===== src/rtl/wf_pkg.sv =====
// -----------------------------------------------------------------------------
// wf_pkg
// Shared definitions for the button conditioner:
//   - state encoding of the per-channel debounce FSM
//   - default timing constants for the 100 MHz board clock
//   - helper that sizes the per-channel counter
// -----------------------------------------------------------------------------
package wf_pkg;

  // State encoding
  localparam logic [2:0] S_IDLE         = 3'd0;
  localparam logic [2:0] S_PRESS_WAIT   = 3'd1;
  localparam logic [2:0] S_HELD         = 3'd2;
  localparam logic [2:0] S_REPEAT       = 3'd3;
  localparam logic [2:0] S_RELEASE_WAIT = 3'd4;

  typedef enum logic [2:0] {
    ST_IDLE         = S_IDLE,
    ST_PRESS_WAIT   = S_PRESS_WAIT,
    ST_HELD         = S_HELD,
    ST_REPEAT       = S_REPEAT,
    ST_RELEASE_WAIT = S_RELEASE_WAIT
  } btn_state_e;

  // Default timing at 100 MHz: 2.5 ms debounce, 250 ms first repeat,
  // 50 ms repeat period.
  localparam int unsigned DEF_DEBOUNCE_CYCLES = 250_000;
  localparam int unsigned DEF_REPEAT_DELAY    = 25_000_000;
  localparam int unsigned DEF_REPEAT_PERIOD   = 5_000_000;

  // Counter width large enough to hold (largest count - 1); never below 1.
  function automatic int unsigned cnt_width(input int unsigned a,
                                            input int unsigned b,
                                            input int unsigned c);
    int unsigned m;
    int unsigned w;
    m = a;
    if (b > m) m = b;
    if (c > m) m = c;
    w = $clog2(m);
    if (w < 1) w = 1;
    return w;
  endfunction

endpackage


===== src/rtl/wf_btn_channel.sv =====
// -----------------------------------------------------------------------------
// wf_btn_channel
// One button channel: 2-flop synchronizer, debounce / auto-repeat FSM with a
// single shared counter, and registered pulse / level outputs.
//
// Ports:
//   i_clk      system clock
//   i_rst      asynchronous active-high reset
//   i_btn_raw  raw, bouncy, asynchronous button input
//   o_pulse    one-cycle pulse per accepted press and per repeat event
//   o_level    debounced level (1 in HELD, REPEAT, RELEASE_WAIT)
// -----------------------------------------------------------------------------
module wf_btn_channel
  import wf_pkg::*;
#(
  parameter int unsigned DEBOUNCE_CYCLES = DEF_DEBOUNCE_CYCLES,
  parameter int unsigned REPEAT_EN       = 1,
  parameter int unsigned REPEAT_DELAY    = DEF_REPEAT_DELAY,
  parameter int unsigned REPEAT_PERIOD   = DEF_REPEAT_PERIOD
) (
  input  logic i_clk,
  input  logic i_rst,
  input  logic i_btn_raw,
  output logic o_pulse,
  output logic o_level
);

  localparam int unsigned CNT_W = cnt_width(DEBOUNCE_CYCLES, REPEAT_DELAY, REPEAT_PERIOD);

  localparam logic [CNT_W-1:0] DB_LAST  = CNT_W'(DEBOUNCE_CYCLES - 1);
  localparam logic [CNT_W-1:0] RD_LAST  = CNT_W'(REPEAT_DELAY - 1);
  localparam logic [CNT_W-1:0] RP_LAST  = CNT_W'(REPEAT_PERIOD - 1);
  localparam logic [CNT_W-1:0] CNT_SAT  = {CNT_W{1'b1}};
  localparam bit               RPT_ON   = (REPEAT_EN != 0);

  logic [1:0]       r_sync;
  btn_state_e       r_state;
  logic [CNT_W-1:0] r_cnt;
  logic             r_pulse;
  logic             r_level;

  btn_state_e       w_state_next;
  logic [CNT_W-1:0] w_cnt_next;
  logic             w_pulse_next;
  logic             w_level_next;
  logic             w_s;

  assign w_s = r_sync[1];

  always_ff @(posedge i_clk or posedge i_rst) begin
    if (i_rst) begin
      r_sync  <= 2'b00;
      r_state <= ST_IDLE;
      r_cnt   <= '0;
      r_pulse <= 1'b0;
      r_level <= 1'b0;
    end else begin
      r_sync  <= {r_sync[0], i_btn_raw};
      r_state <= w_state_next;
      r_cnt   <= w_cnt_next;
      r_pulse <= w_pulse_next;
      r_level <= w_level_next;
    end
  end

  always_comb begin
    w_state_next = r_state;
    w_cnt_next   = r_cnt;
    w_pulse_next = 1'b0;

    case (r_state)
      ST_IDLE: begin
        if (w_s) begin
          w_state_next = ST_PRESS_WAIT;
          w_cnt_next   = '0;
        end
      end

      ST_PRESS_WAIT: begin
        if (!w_s) begin
          // Bounce before the press was confirmed: drop it silently.
          w_state_next = ST_IDLE;
          w_cnt_next   = '0;
        end else if (r_cnt == DB_LAST) begin
          w_state_next = ST_HELD;
          w_cnt_next   = '0;
          w_pulse_next = 1'b1;
        end else begin
          w_cnt_next = r_cnt + 1'b1;
        end
      end

      ST_HELD: begin
        if (!w_s) begin
          w_state_next = ST_RELEASE_WAIT;
          w_cnt_next   = '0;
        end else if (RPT_ON && (r_cnt == RD_LAST)) begin
          w_state_next = ST_REPEAT;
          w_cnt_next   = '0;
          w_pulse_next = 1'b1;
        end else if (r_cnt != CNT_SAT) begin
          // Saturate so a long hold without repeat never wraps.
          w_cnt_next = r_cnt + 1'b1;
        end
      end

      ST_REPEAT: begin
        if (!w_s) begin
          w_state_next = ST_RELEASE_WAIT;
          w_cnt_next   = '0;
        end else if (r_cnt == RP_LAST) begin
          w_cnt_next   = '0;
          w_pulse_next = 1'b1;
        end else begin
          w_cnt_next = r_cnt + 1'b1;
        end
      end

      ST_RELEASE_WAIT: begin
        if (w_s) begin
          // Release bounce: still held, restart the hold timing, no pulse.
          w_state_next = ST_HELD;
          w_cnt_next   = '0;
        end else if (r_cnt == DB_LAST) begin
          w_state_next = ST_IDLE;
          w_cnt_next   = '0;
        end else begin
          w_cnt_next = r_cnt + 1'b1;
        end
      end

      default: begin
        w_state_next = ST_IDLE;
        w_cnt_next   = '0;
      end
    endcase
  end

  // Level is registered from the next state so it rises with the press pulse.
  assign w_level_next = (w_state_next == ST_HELD) ||
                        (w_state_next == ST_REPEAT) ||
                        (w_state_next == ST_RELEASE_WAIT);

  assign o_pulse = r_pulse;
  assign o_level = r_level;

endmodule


===== src/rtl/wf_btn_conditioner.sv =====
// -----------------------------------------------------------------------------
// wf_btn_conditioner
// Conditions NUM_BTNS raw push-buttons: each is synchronized, debounced and
// turned into single-cycle press pulses (plus optional auto-repeat pulses).
// Channels are fully independent; priority is resolved downstream.
//
// Ports:
//   i_clk        system clock
//   i_rst        asynchronous active-high reset
//   i_btn_raw    raw button inputs, one bit per channel
//   o_btn_pulse  one-cycle press / repeat pulses (bit i drives btn(i+1))
//   o_btn_level  debounced held level per channel
// -----------------------------------------------------------------------------
module wf_btn_conditioner
  import wf_pkg::*;
#(
  parameter int unsigned NUM_BTNS        = 3,
  parameter int unsigned DEBOUNCE_CYCLES = DEF_DEBOUNCE_CYCLES,
  parameter int unsigned REPEAT_EN       = 1,
  parameter int unsigned REPEAT_DELAY    = DEF_REPEAT_DELAY,
  parameter int unsigned REPEAT_PERIOD   = DEF_REPEAT_PERIOD
) (
  input  logic                i_clk,
  input  logic                i_rst,
  input  logic [NUM_BTNS-1:0] i_btn_raw,
  output logic [NUM_BTNS-1:0] o_btn_pulse,
  output logic [NUM_BTNS-1:0] o_btn_level
);

  generate
    for (genvar gi = 0; gi < NUM_BTNS; gi++) begin : g_chan
      wf_btn_channel #(
        .DEBOUNCE_CYCLES (DEBOUNCE_CYCLES),
        .REPEAT_EN       (REPEAT_EN),
        .REPEAT_DELAY    (REPEAT_DELAY),
        .REPEAT_PERIOD   (REPEAT_PERIOD)
      ) u_chan (
        .i_clk     (i_clk),
        .i_rst     (i_rst),
        .i_btn_raw (i_btn_raw[gi]),
        .o_pulse   (o_btn_pulse[gi]),
        .o_level   (o_btn_level[gi])
      );
    end
  endgenerate

endmodule


===== config.mk =====
export PLATFORM = ihp-sg13g2
export DESIGN_NAME = wf_btn_conditioner
export DESIGN_NICKNAME = d
export VERILOG_FILES = /design/src/rtl/wf_pkg.sv /design/src/rtl/wf_btn_channel.sv /design/src/rtl/wf_btn_conditioner.sv
export SDC_FILE = /design/constraint.sdc
export NUM_CORES = 1
export LEC_CHECK = 0
export BUFFER_PORTS_ARGS = -buffer_cell sg13g2_buf_2
export CORE_MARGIN = 18
export CORE_UTILIZATION = 65
export DETAILED_ROUTE_END_ITERATION = 6
export PLACE_DENSITY_LB_ADDON = 0.25
export SLEW_MARGIN = 20
export SYNTH_ARGS = -nofsm -noshare
export SYNTH_HDL_FRONTEND = slang
export SYNTH_HIERARCHICAL = 1
export SYNTH_SLANG_ARGS = --single-unit

===== constraint.sdc =====
create_clock -name i_clk -period 4.8 [get_ports i_clk]
set_input_delay 0.72 -clock i_clk [delete_from_list [all_inputs] [get_ports i_clk]]
set_output_delay 0.72 -clock i_clk [all_outputs]
set_load 0.005 [all_outputs]

==> metrics.txt, run 1 <==
outcome=finished with violations; failing checks=max-fanout violations; leakage power total=between 300 and 400 nW; relative max-transition margin=0.813; Net Count, Synth=slightly above 700; RD Place Congestion=0.457; unrepaired setup endpoints after global routing=false; highest clock rate=466 MHz; clock-pin slew on the worst setup and hold paths=about 0.040 ns; hold bufs inserted after CTS=0; Crit Path Max Fanout=8; synth unique cells=39; Core ar.=roughly 16,000 um2; Startpoint Class=register; number of global-route vias before repair=approximately 5,000; Min-Delay Path Class=register to register; Synth Cell Area=around 11,000 um2; via count=5,432; WHS=~0.19 ns; kind of critical path=register to register; Starting Density=0.669; WL final=approximately 18,000 um; Final setup viols=0; largest family of logic cells by synthesized area=simple AND/OR/NAND/NOR gates; clock buffer count from CTS=17; MaxCap Viol Count=0; crit end category=register; Via density=between 7 and 8; H-tree Lvls=4; final worst path period need=roughly 2.1 ns; ratio of cells with drive above 1 in the final layout=0.0578; setup TNS=0 ns; post-detailed-route count of antenna-violating nets=0; sequential share of the synthesized area=0.443; I/O pin count=11; dpl cells=approximately 730; synth top area cells=dfrbpq_1 44%, o21ai_1 7.2%, nand2_1 4.6%; CTS Buffer Depth=2; HPWL Detailed=between 10,000 and 15,000 um; Top FF cell, synth=dfrbpq_1; TritonRoute pass-1 iters=5; setup repair bufs after CTS=0; post-route design area=approximately 11,000 um2; Seq cells post-synth=96; Final period util=0.447; commonest non-fill, non-tap cell in the layout=dfrbpq_1; largest net degree at the start of global routing=17; Rows=33; Worst Slack Setup Final=2.65 ns; max-fanout violation count=1; first-pass GRT wire length=30,900 um; drc violations=0; clock skew=0.00442 ns; Placed Instance Area=approximately 11,000 um2; gr usage total=0.0973; CTS tree=done; Clock power frac=0.269; post-synthesis xor/xnor area fraction=0.0178; post-cts sizing count=0; sequential power share=0.688; CTS Sinks=96; simple-gate area share of the yosys netlist=0.320; mux contribution to synthesized area=0.00513; area growth from synthesis to layout=3.63%; Die Span Y=164 um; Final Hold Viols=0; die width=164 um; post-synthesis cell count=706; Sw Ratio=0.157; Peak supply drop=~0.0021 V; top cell type's share of synthesized area=0.443; dpl ws=between 2 and 3 ns; P_int=approximately 1.4 mW; Filler Cell Count=approximately 800; PwrDens=roughly 150 nW/um2; worst slew pin tran=0.470 ns; Layout Cells excl Fill=approximately 740; Avg WL per Cell=between 20 and 25 um; Sequential Area=~4700 um2; Multi-input gate area=between 5000 and 6000 um2; Clk Tree Root Cell=buf_4; Compound-Gate Fraction of Synth Area=0.166; remaining global-route overflow=0; largest area contributor in the netlist=dfrbpq_1; 1st-iter DRT viols=approximately 440; die area=around 27,000 um2; most frequent cells in the layout=96 x dfrbpq_1, 84 x o21ai_1, 67 x nand2_1; # diodes=0; initial antenna violation count=0; Worst Path Arrival=between 2 and 2.5 ns; PortBufs=10; final layout net count=751; Ys Warns=6; P_sw=approximately 0.26 mW; Tap Cells=0; combinational power share=0.044; clock latency on the worst-skew pair=between 0.3 and 0.4 ns; Syn Area/Cell=roughly 15 um2; fin. max-slew vios=0; required time of the critical path=around 5.0 ns
## through the flow
step,util,power [mW]
3_5_place_dp,0.668,1.21
6_report,0.693,1.64
4_1_cts,0.693,1.65
3_3_place_gp,0.668,1.20
2_1_floorplan,-,1.19
5_1_grt,0.693,1.69
## Yosys cell counts, types with 5 or more instances
cell	n
o21ai_1	84
a21oi_1	52
a21o_1	24
and3_1	11
nand2b_1	26
nor2_1	51
buf_1	7
nor3_1	27
dfrbpq_1	96
inv_1	36
and2_1	19
xor2_1	9
nor4_1	27
buf_4	5
nand4_1	27
nor2b_1	24
nand3_1	35
or2_1	12
a22oi_1	14
and4_1	11
nand2_1	67
## flip-flops by register name, indices dropped and copies added, names as in the netlist
name / flops
g_chan.u_chan/r_sync: 6
g_chan.u_chan/r_state: 9
g_chan.u_chan/r_cnt: 75
g_chan.u_chan/o_level: 3
g_chan.u_chan/o_pulse: 3
## cell type report
class / instances / area share
clock buffers: 17 / 0.0356
inverters: 36 / 0.0178
multi-input cells: 556 / 0.491
flip-flops and latches: 96 / 0.428
repair buffers: 39 / 0.0274
## final timing paths
check / startpoint / endpoint / slack, ns / depth (start not counted)
setup / recovery: g_chan[2].u_chan/r_cnt[0] / g_chan[2].u_chan/r_cnt[6] / 2.65 / 9
hold / removal: g_chan[0].u_chan/r_sync[0] / g_chan[0].u_chan/r_sync[1] / 0.19 / 0
setup reg to reg: g_chan[2].u_chan/r_cnt[0] / g_chan[2].u_chan/r_cnt[6] / 2.65 / 9
hold reg to reg: g_chan[0].u_chan/r_sync[0] / g_chan[0].u_chan/r_sync[1] / 0.19 / 0
max in group asynchronous: i_rst / g_chan[0].u_chan/r_cnt[1] / 3.34 / 5
min in group asynchronous: i_rst / g_chan[1].u_chan/r_cnt[8] / 0.65 / 2
## metal layers
metal	track usage	wire length [um]	vias up
Metal2	0.257	9480	2521
Metal4	0.00189	928	2
Metal5	0	3	-
Metal1	-	-	2684
Metal3	0.144	7810	225
## cells by family after synthesis
kind of cell,Yosys count
simple gates,361
buf+inv,54
compound gates,179
flops,96
mux,3
xor+xnor,13
## power groups by stage
stage / logic, mW / clock network [mW] / registers, mW
after floorplan: 0.0580 / 0 / 1.13
after global placement: 0.0682 / 0 / 1.14
after detailed placement: 0.0703 / 0 / 1.14
after CTS: 0.0712 / 0.450 / 1.13
after global routing: 0.0809 / 0.481 / 1.13
final: 0.0716 / 0.441 / 1.13
## critical path: stages, from the launching register on
cell and delay [ns]:
dfrbpq_1 0.26, and4_1 0.27, nand4_1 0.30, nor4_2 0.18, nand4_1 0.32, nand2_2 0.16
buf_1 0.17, buf_1 0.19, a21oi_1 0.07, o21ai_1 0.09
Power figures use the tool's default switching activity.
==> run 2: changes to the inputs <==
--- a/config.mk
+++ b/config.mk
@@ -5,9 +5,10 @@
 export SDC_FILE = /design/constraint.sdc
 export NUM_CORES = 1
 export LEC_CHECK = 0
+export ABC_AREA = 1
 export BUFFER_PORTS_ARGS = -buffer_cell sg13g2_buf_2
 export CORE_MARGIN = 18
-export CORE_UTILIZATION = 65
+export CORE_UTILIZATION = 56
 export DETAILED_ROUTE_END_ITERATION = 6
 export PLACE_DENSITY_LB_ADDON = 0.25
 export SLEW_MARGIN = 20
==> constraint.sdc (replaced) <==
create_clock -name i_clk -period 1.83 [get_ports i_clk]
set_input_delay 0.2745 -clock i_clk [delete_from_list [all_inputs] [get_ports i_clk]]
set_output_delay 0.2745 -clock i_clk [all_outputs]
set_load 0.005 [all_outputs]
==> metrics.txt, run 2 <==
1st-iter DRT viols=313 (was 437); P_sw=0.616 mW (was 0.257 mW); largest net degree at the start of global routing=17 (unchanged); worst slew pin tran=0.333 ns (was 0.470 ns); CP max stage delay=0.19 ns (was 0.32 ns); outcome=finished with violations (unchanged); Crit Path Max Fanout=8 (unchanged); P_int=3.57 mW (was 1.38 mW); required time of the critical path=2.05 ns (was 5.01 ns); clock skew=0.00654 ns (was 0.00442 ns); Final period util=1.03 (was 0.447); largest area contributor in the netlist=dfrbpq_1 (unchanged); drc violations=0 (unchanged); Worst Slack Setup Final=-0.0513 ns (was 2.65 ns); unrepaired setup endpoints after global routing=true (was false); Final setup viols=25 (was 0); Net Count, Synth=789 (was 711); Ys Warns=6 (unchanged); top post-synthesis cells by count=219 x nand2_1, 118 x inv_1, 96 x dfrbpq_1 (was 96 x dfrbpq_1, 84 x o21ai_1, 67 x nand2_1); TritonRoute pass-1 iters=5 (unchanged); die area=29,700 um2 (was 26,800 um2); relative max-transition margin=0.867 (was 0.813); CTS Sinks=96 (unchanged); kind of critical path=register to register (unchanged); highest clock rate=532 MHz (was 466 MHz); Die Span Y=172 um (was 164 um); post-detailed-route count of antenna-violating nets=0 (unchanged); CTS Buffer Depth=2 (unchanged); clock latency on the worst-skew pair=0.33 ns (was 0.34 ns); Peak supply drop=0.00581 V (was 0.00212 V); HPWL Detailed=13,500 um (was 13,900 um); remaining global-route overflow=0 (unchanged); gr usage total=0.0824 (was 0.0973); Sw Ratio=0.147 (was 0.157); first-pass GRT wire length=29,100 um (was 30,900 um); Tap Cells=0 (unchanged); CP cell instances=nand2_2 -> nor3_2 -> nand4_1 -> nor3_2 -> nand3_1 -> nor3_2 -> nand3_1 -> nor3_2 -> nand3_1 -> nand2_2 -> buf_8 -> nand2_2 -> nand2_2 (was and4_1 -> nand4_1 -> nor4_2 -> nand4_1 -> nand2_2 -> buf_1 -> buf_1 -> a21oi_1 -> o21ai_1); PwrDens=363 nW/um2 (was 149 nW/um2); clock buffer count from CTS=17 (unchanged); die width=172 um (was 164 um); synth unique cells=25 (was 39); via count=5,233 (was 5,432); initial antenna violation count=0 (unchanged); Syn Area/Cell=13.3 um2 (was 15.0 um2); most frequent cells in the layout=176 x nand2_1, 117 x inv_1, 94 x nand2_2 (was 96 x dfrbpq_1, 84 x o21ai_1, 67 x nand2_1); combinational power share=0.037 (was 0.044); area growth from synthesis to layout=10.8% (was 3.63%); sequential power share=0.686 (was 0.688); # diodes=0 (unchanged); Top FF cell, synth=dfrbpq_1 (unchanged); I/O pin count=11 (unchanged); MaxCap Viol Count=0 (unchanged); post-synthesis cell count=784 (was 706); max-fanout violation count=1 (unchanged); sequential share of the synthesized area=0.452 (was 0.443); final worst path period need=1.88 ns (was 2.15 ns); Clk Tree Root Cell=buf_4 (unchanged); Worst Path Arrival=2.10 ns (was 2.36 ns); Final Hold Viols=0 (unchanged); PortBufs=10 (unchanged); Clock power frac=0.278 (was 0.269); Min-Delay Path Class=input pin to register (was register to register); Core ar.=18,000 um2 (was 15,900 um2); max reg flops=75 (unchanged); Finished Core Util=0.642 (was 0.693); Startpoint Class=register (unchanged); count leader, synth=nand2_1 (was dfrbpq_1); WHS=0.0313 ns (was 0.194 ns); Via density=6.04 (was 7.30); Most flops, register=g_chan.u_chan/r_cnt (unchanged); commonest non-fill, non-tap cell in the layout=nand2_1 (was dfrbpq_1); ratio of cells with drive above 1 in the final layout=0.180 (was 0.0578); Seq cells post-synth=96 (unchanged); crit end category=register (unchanged); leakage power total=469 nW (was 354 nW); number of global-route vias before repair=4,974 (was 5,129); Avg WL per Cell=20.4 um (was 24.5 um); top cell type's share of synthesized area=0.452 (was 0.443); biggest regs=g_chan.u_chan/r_cnt: 75 flops, g_chan.u_chan/r_state: 9 flops, g_chan.u_chan/r_sync: 6 flops (unchanged); CP max stage cell=dfrbpq_2 (was nand4_1); H-tree Lvls=4 (unchanged); fin. max-slew vios=0 (unchanged); WL final=17,700 um (was 18,200 um); clock-pin slew on the worst setup and hold paths=0.03 ns (was 0.04 ns); Starting Density=0.580 (was 0.669); Rows=35 (was 33); R2R Setup Slk=-0.05 ns (was 2.65 ns); failing checks=max-fanout violations, negative setup slack (was max-fanout violations); Synth Cell Area=10,400 um2 (was 10,600 um2); RD Place Congestion=0.485 (was 0.457); synth top area cells=dfrbpq_1 45%, nand2_1 15%, nand3_1 6.4% (was dfrbpq_1 44%, o21ai_1 7.2%, nand2_1 4.6%); CTS tree=done (unchanged); final layout net count=874 (was 751)
[run 2: final timing paths]
| kind | startpoint | depth (start not counted) | to |
|---|---|---|---|
| worst max register to register | g_chan[1].u_chan/r_cnt[0] | 13 | g_chan[1].u_chan/r_cnt[2] |
| worst min register to register | g_chan[1].u_chan/r_sync[0] | 0 | g_chan[1].u_chan/r_sync[1] |
| min in group asynchronous | i_rst | 2 | g_chan[2].u_chan/r_cnt[23] |
| worst max-delay path | g_chan[1].u_chan/r_cnt[0] | 13 | g_chan[1].u_chan/r_cnt[2] |
| worst min-delay path | i_btn_raw[1] | 1 | g_chan[1].u_chan/r_sync[0] |
| max in group asynchronous | i_rst | 4 | g_chan[0].u_chan/r_cnt[21] |
[run 2: stage by stage]
| stage | setup WS (ns) | instances | instance area (um2) | setup TNS [ns] | power [mW] |
|---|---|---|---|---|---|
| 2_1_floorplan | 0.0219 | 784 | 10400 | 0 | 2.99 |
| 3_5_place_dp | -0.0251 | 827 | 10700 | -0.0354 | 3.02 |
| 4_1_cts | 0.00874 | 845 | 11100 | 0 | 4.19 |
| 6_report | -0.0513 | 867 | 11500 | -0.717 | 4.18 |
| 5_1_grt | -0.197 | 867 | 11500 | -7.51 | 4.30 |
| 3_3_place_gp | 0.0845 | 827 | 10700 | 0 | 3.01 |
[run 2: area by class of cell]
type | count | area, um2
Clock buffer | 17 | 392
Fill cell | 904 | 6430
Inverter | 120 | 659
Multi-Input combinational cell | 562 | 5090
Sequential cell | 96 | 4710
Timing Repair Buffer | 72 | 688
[run 2: logic make-up after synthesis]
group	synth area share
AO/OA/AOI/OAI	0.0247
XOR/XNOR	0.0167
buffers and inverters	0.0767
flip-flops	0.452
AND/OR/NAND/NOR	0.430
[run 2: metal layers]
metal,wire length (um),vias up,GRT usage
Metal5,0,-,0
Metal4,842,0,0.000767
Metal3,7610,176,0.130
Metal2,9240,2319,0.207
Metal1,-,2738,-
[run 2: power groups by stage]
stage	registers [mW]	logic [mW]	clock network, mW
after floorplan	2.89	0.0927	0
after global placement	2.90	0.119	0
after detailed placement	2.90	0.123	0
after CTS	2.86	0.125	1.20
after global routing	2.87	0.170	1.27
final	2.87	0.153	1.16
[run 2: repair_timing]
item | in CTS | in global routing
cloned | 0 | 0
setup buffers | 1 | 21
pin swaps | 1 | 18
setup endpoints to repair | 14 | 66
endpoints found under the hold margin | 0 | 1
hold buffers | 0 | 1
resized for setup | 2 | 71
[run 2: critical path: cells and delay by family (launching register included)]
kind | cells | cell delay [ns]
and+or+nand+nor | 12 | 1.45
DFF | 1 | 0.19
buffers and inverters | 1 | 0.12
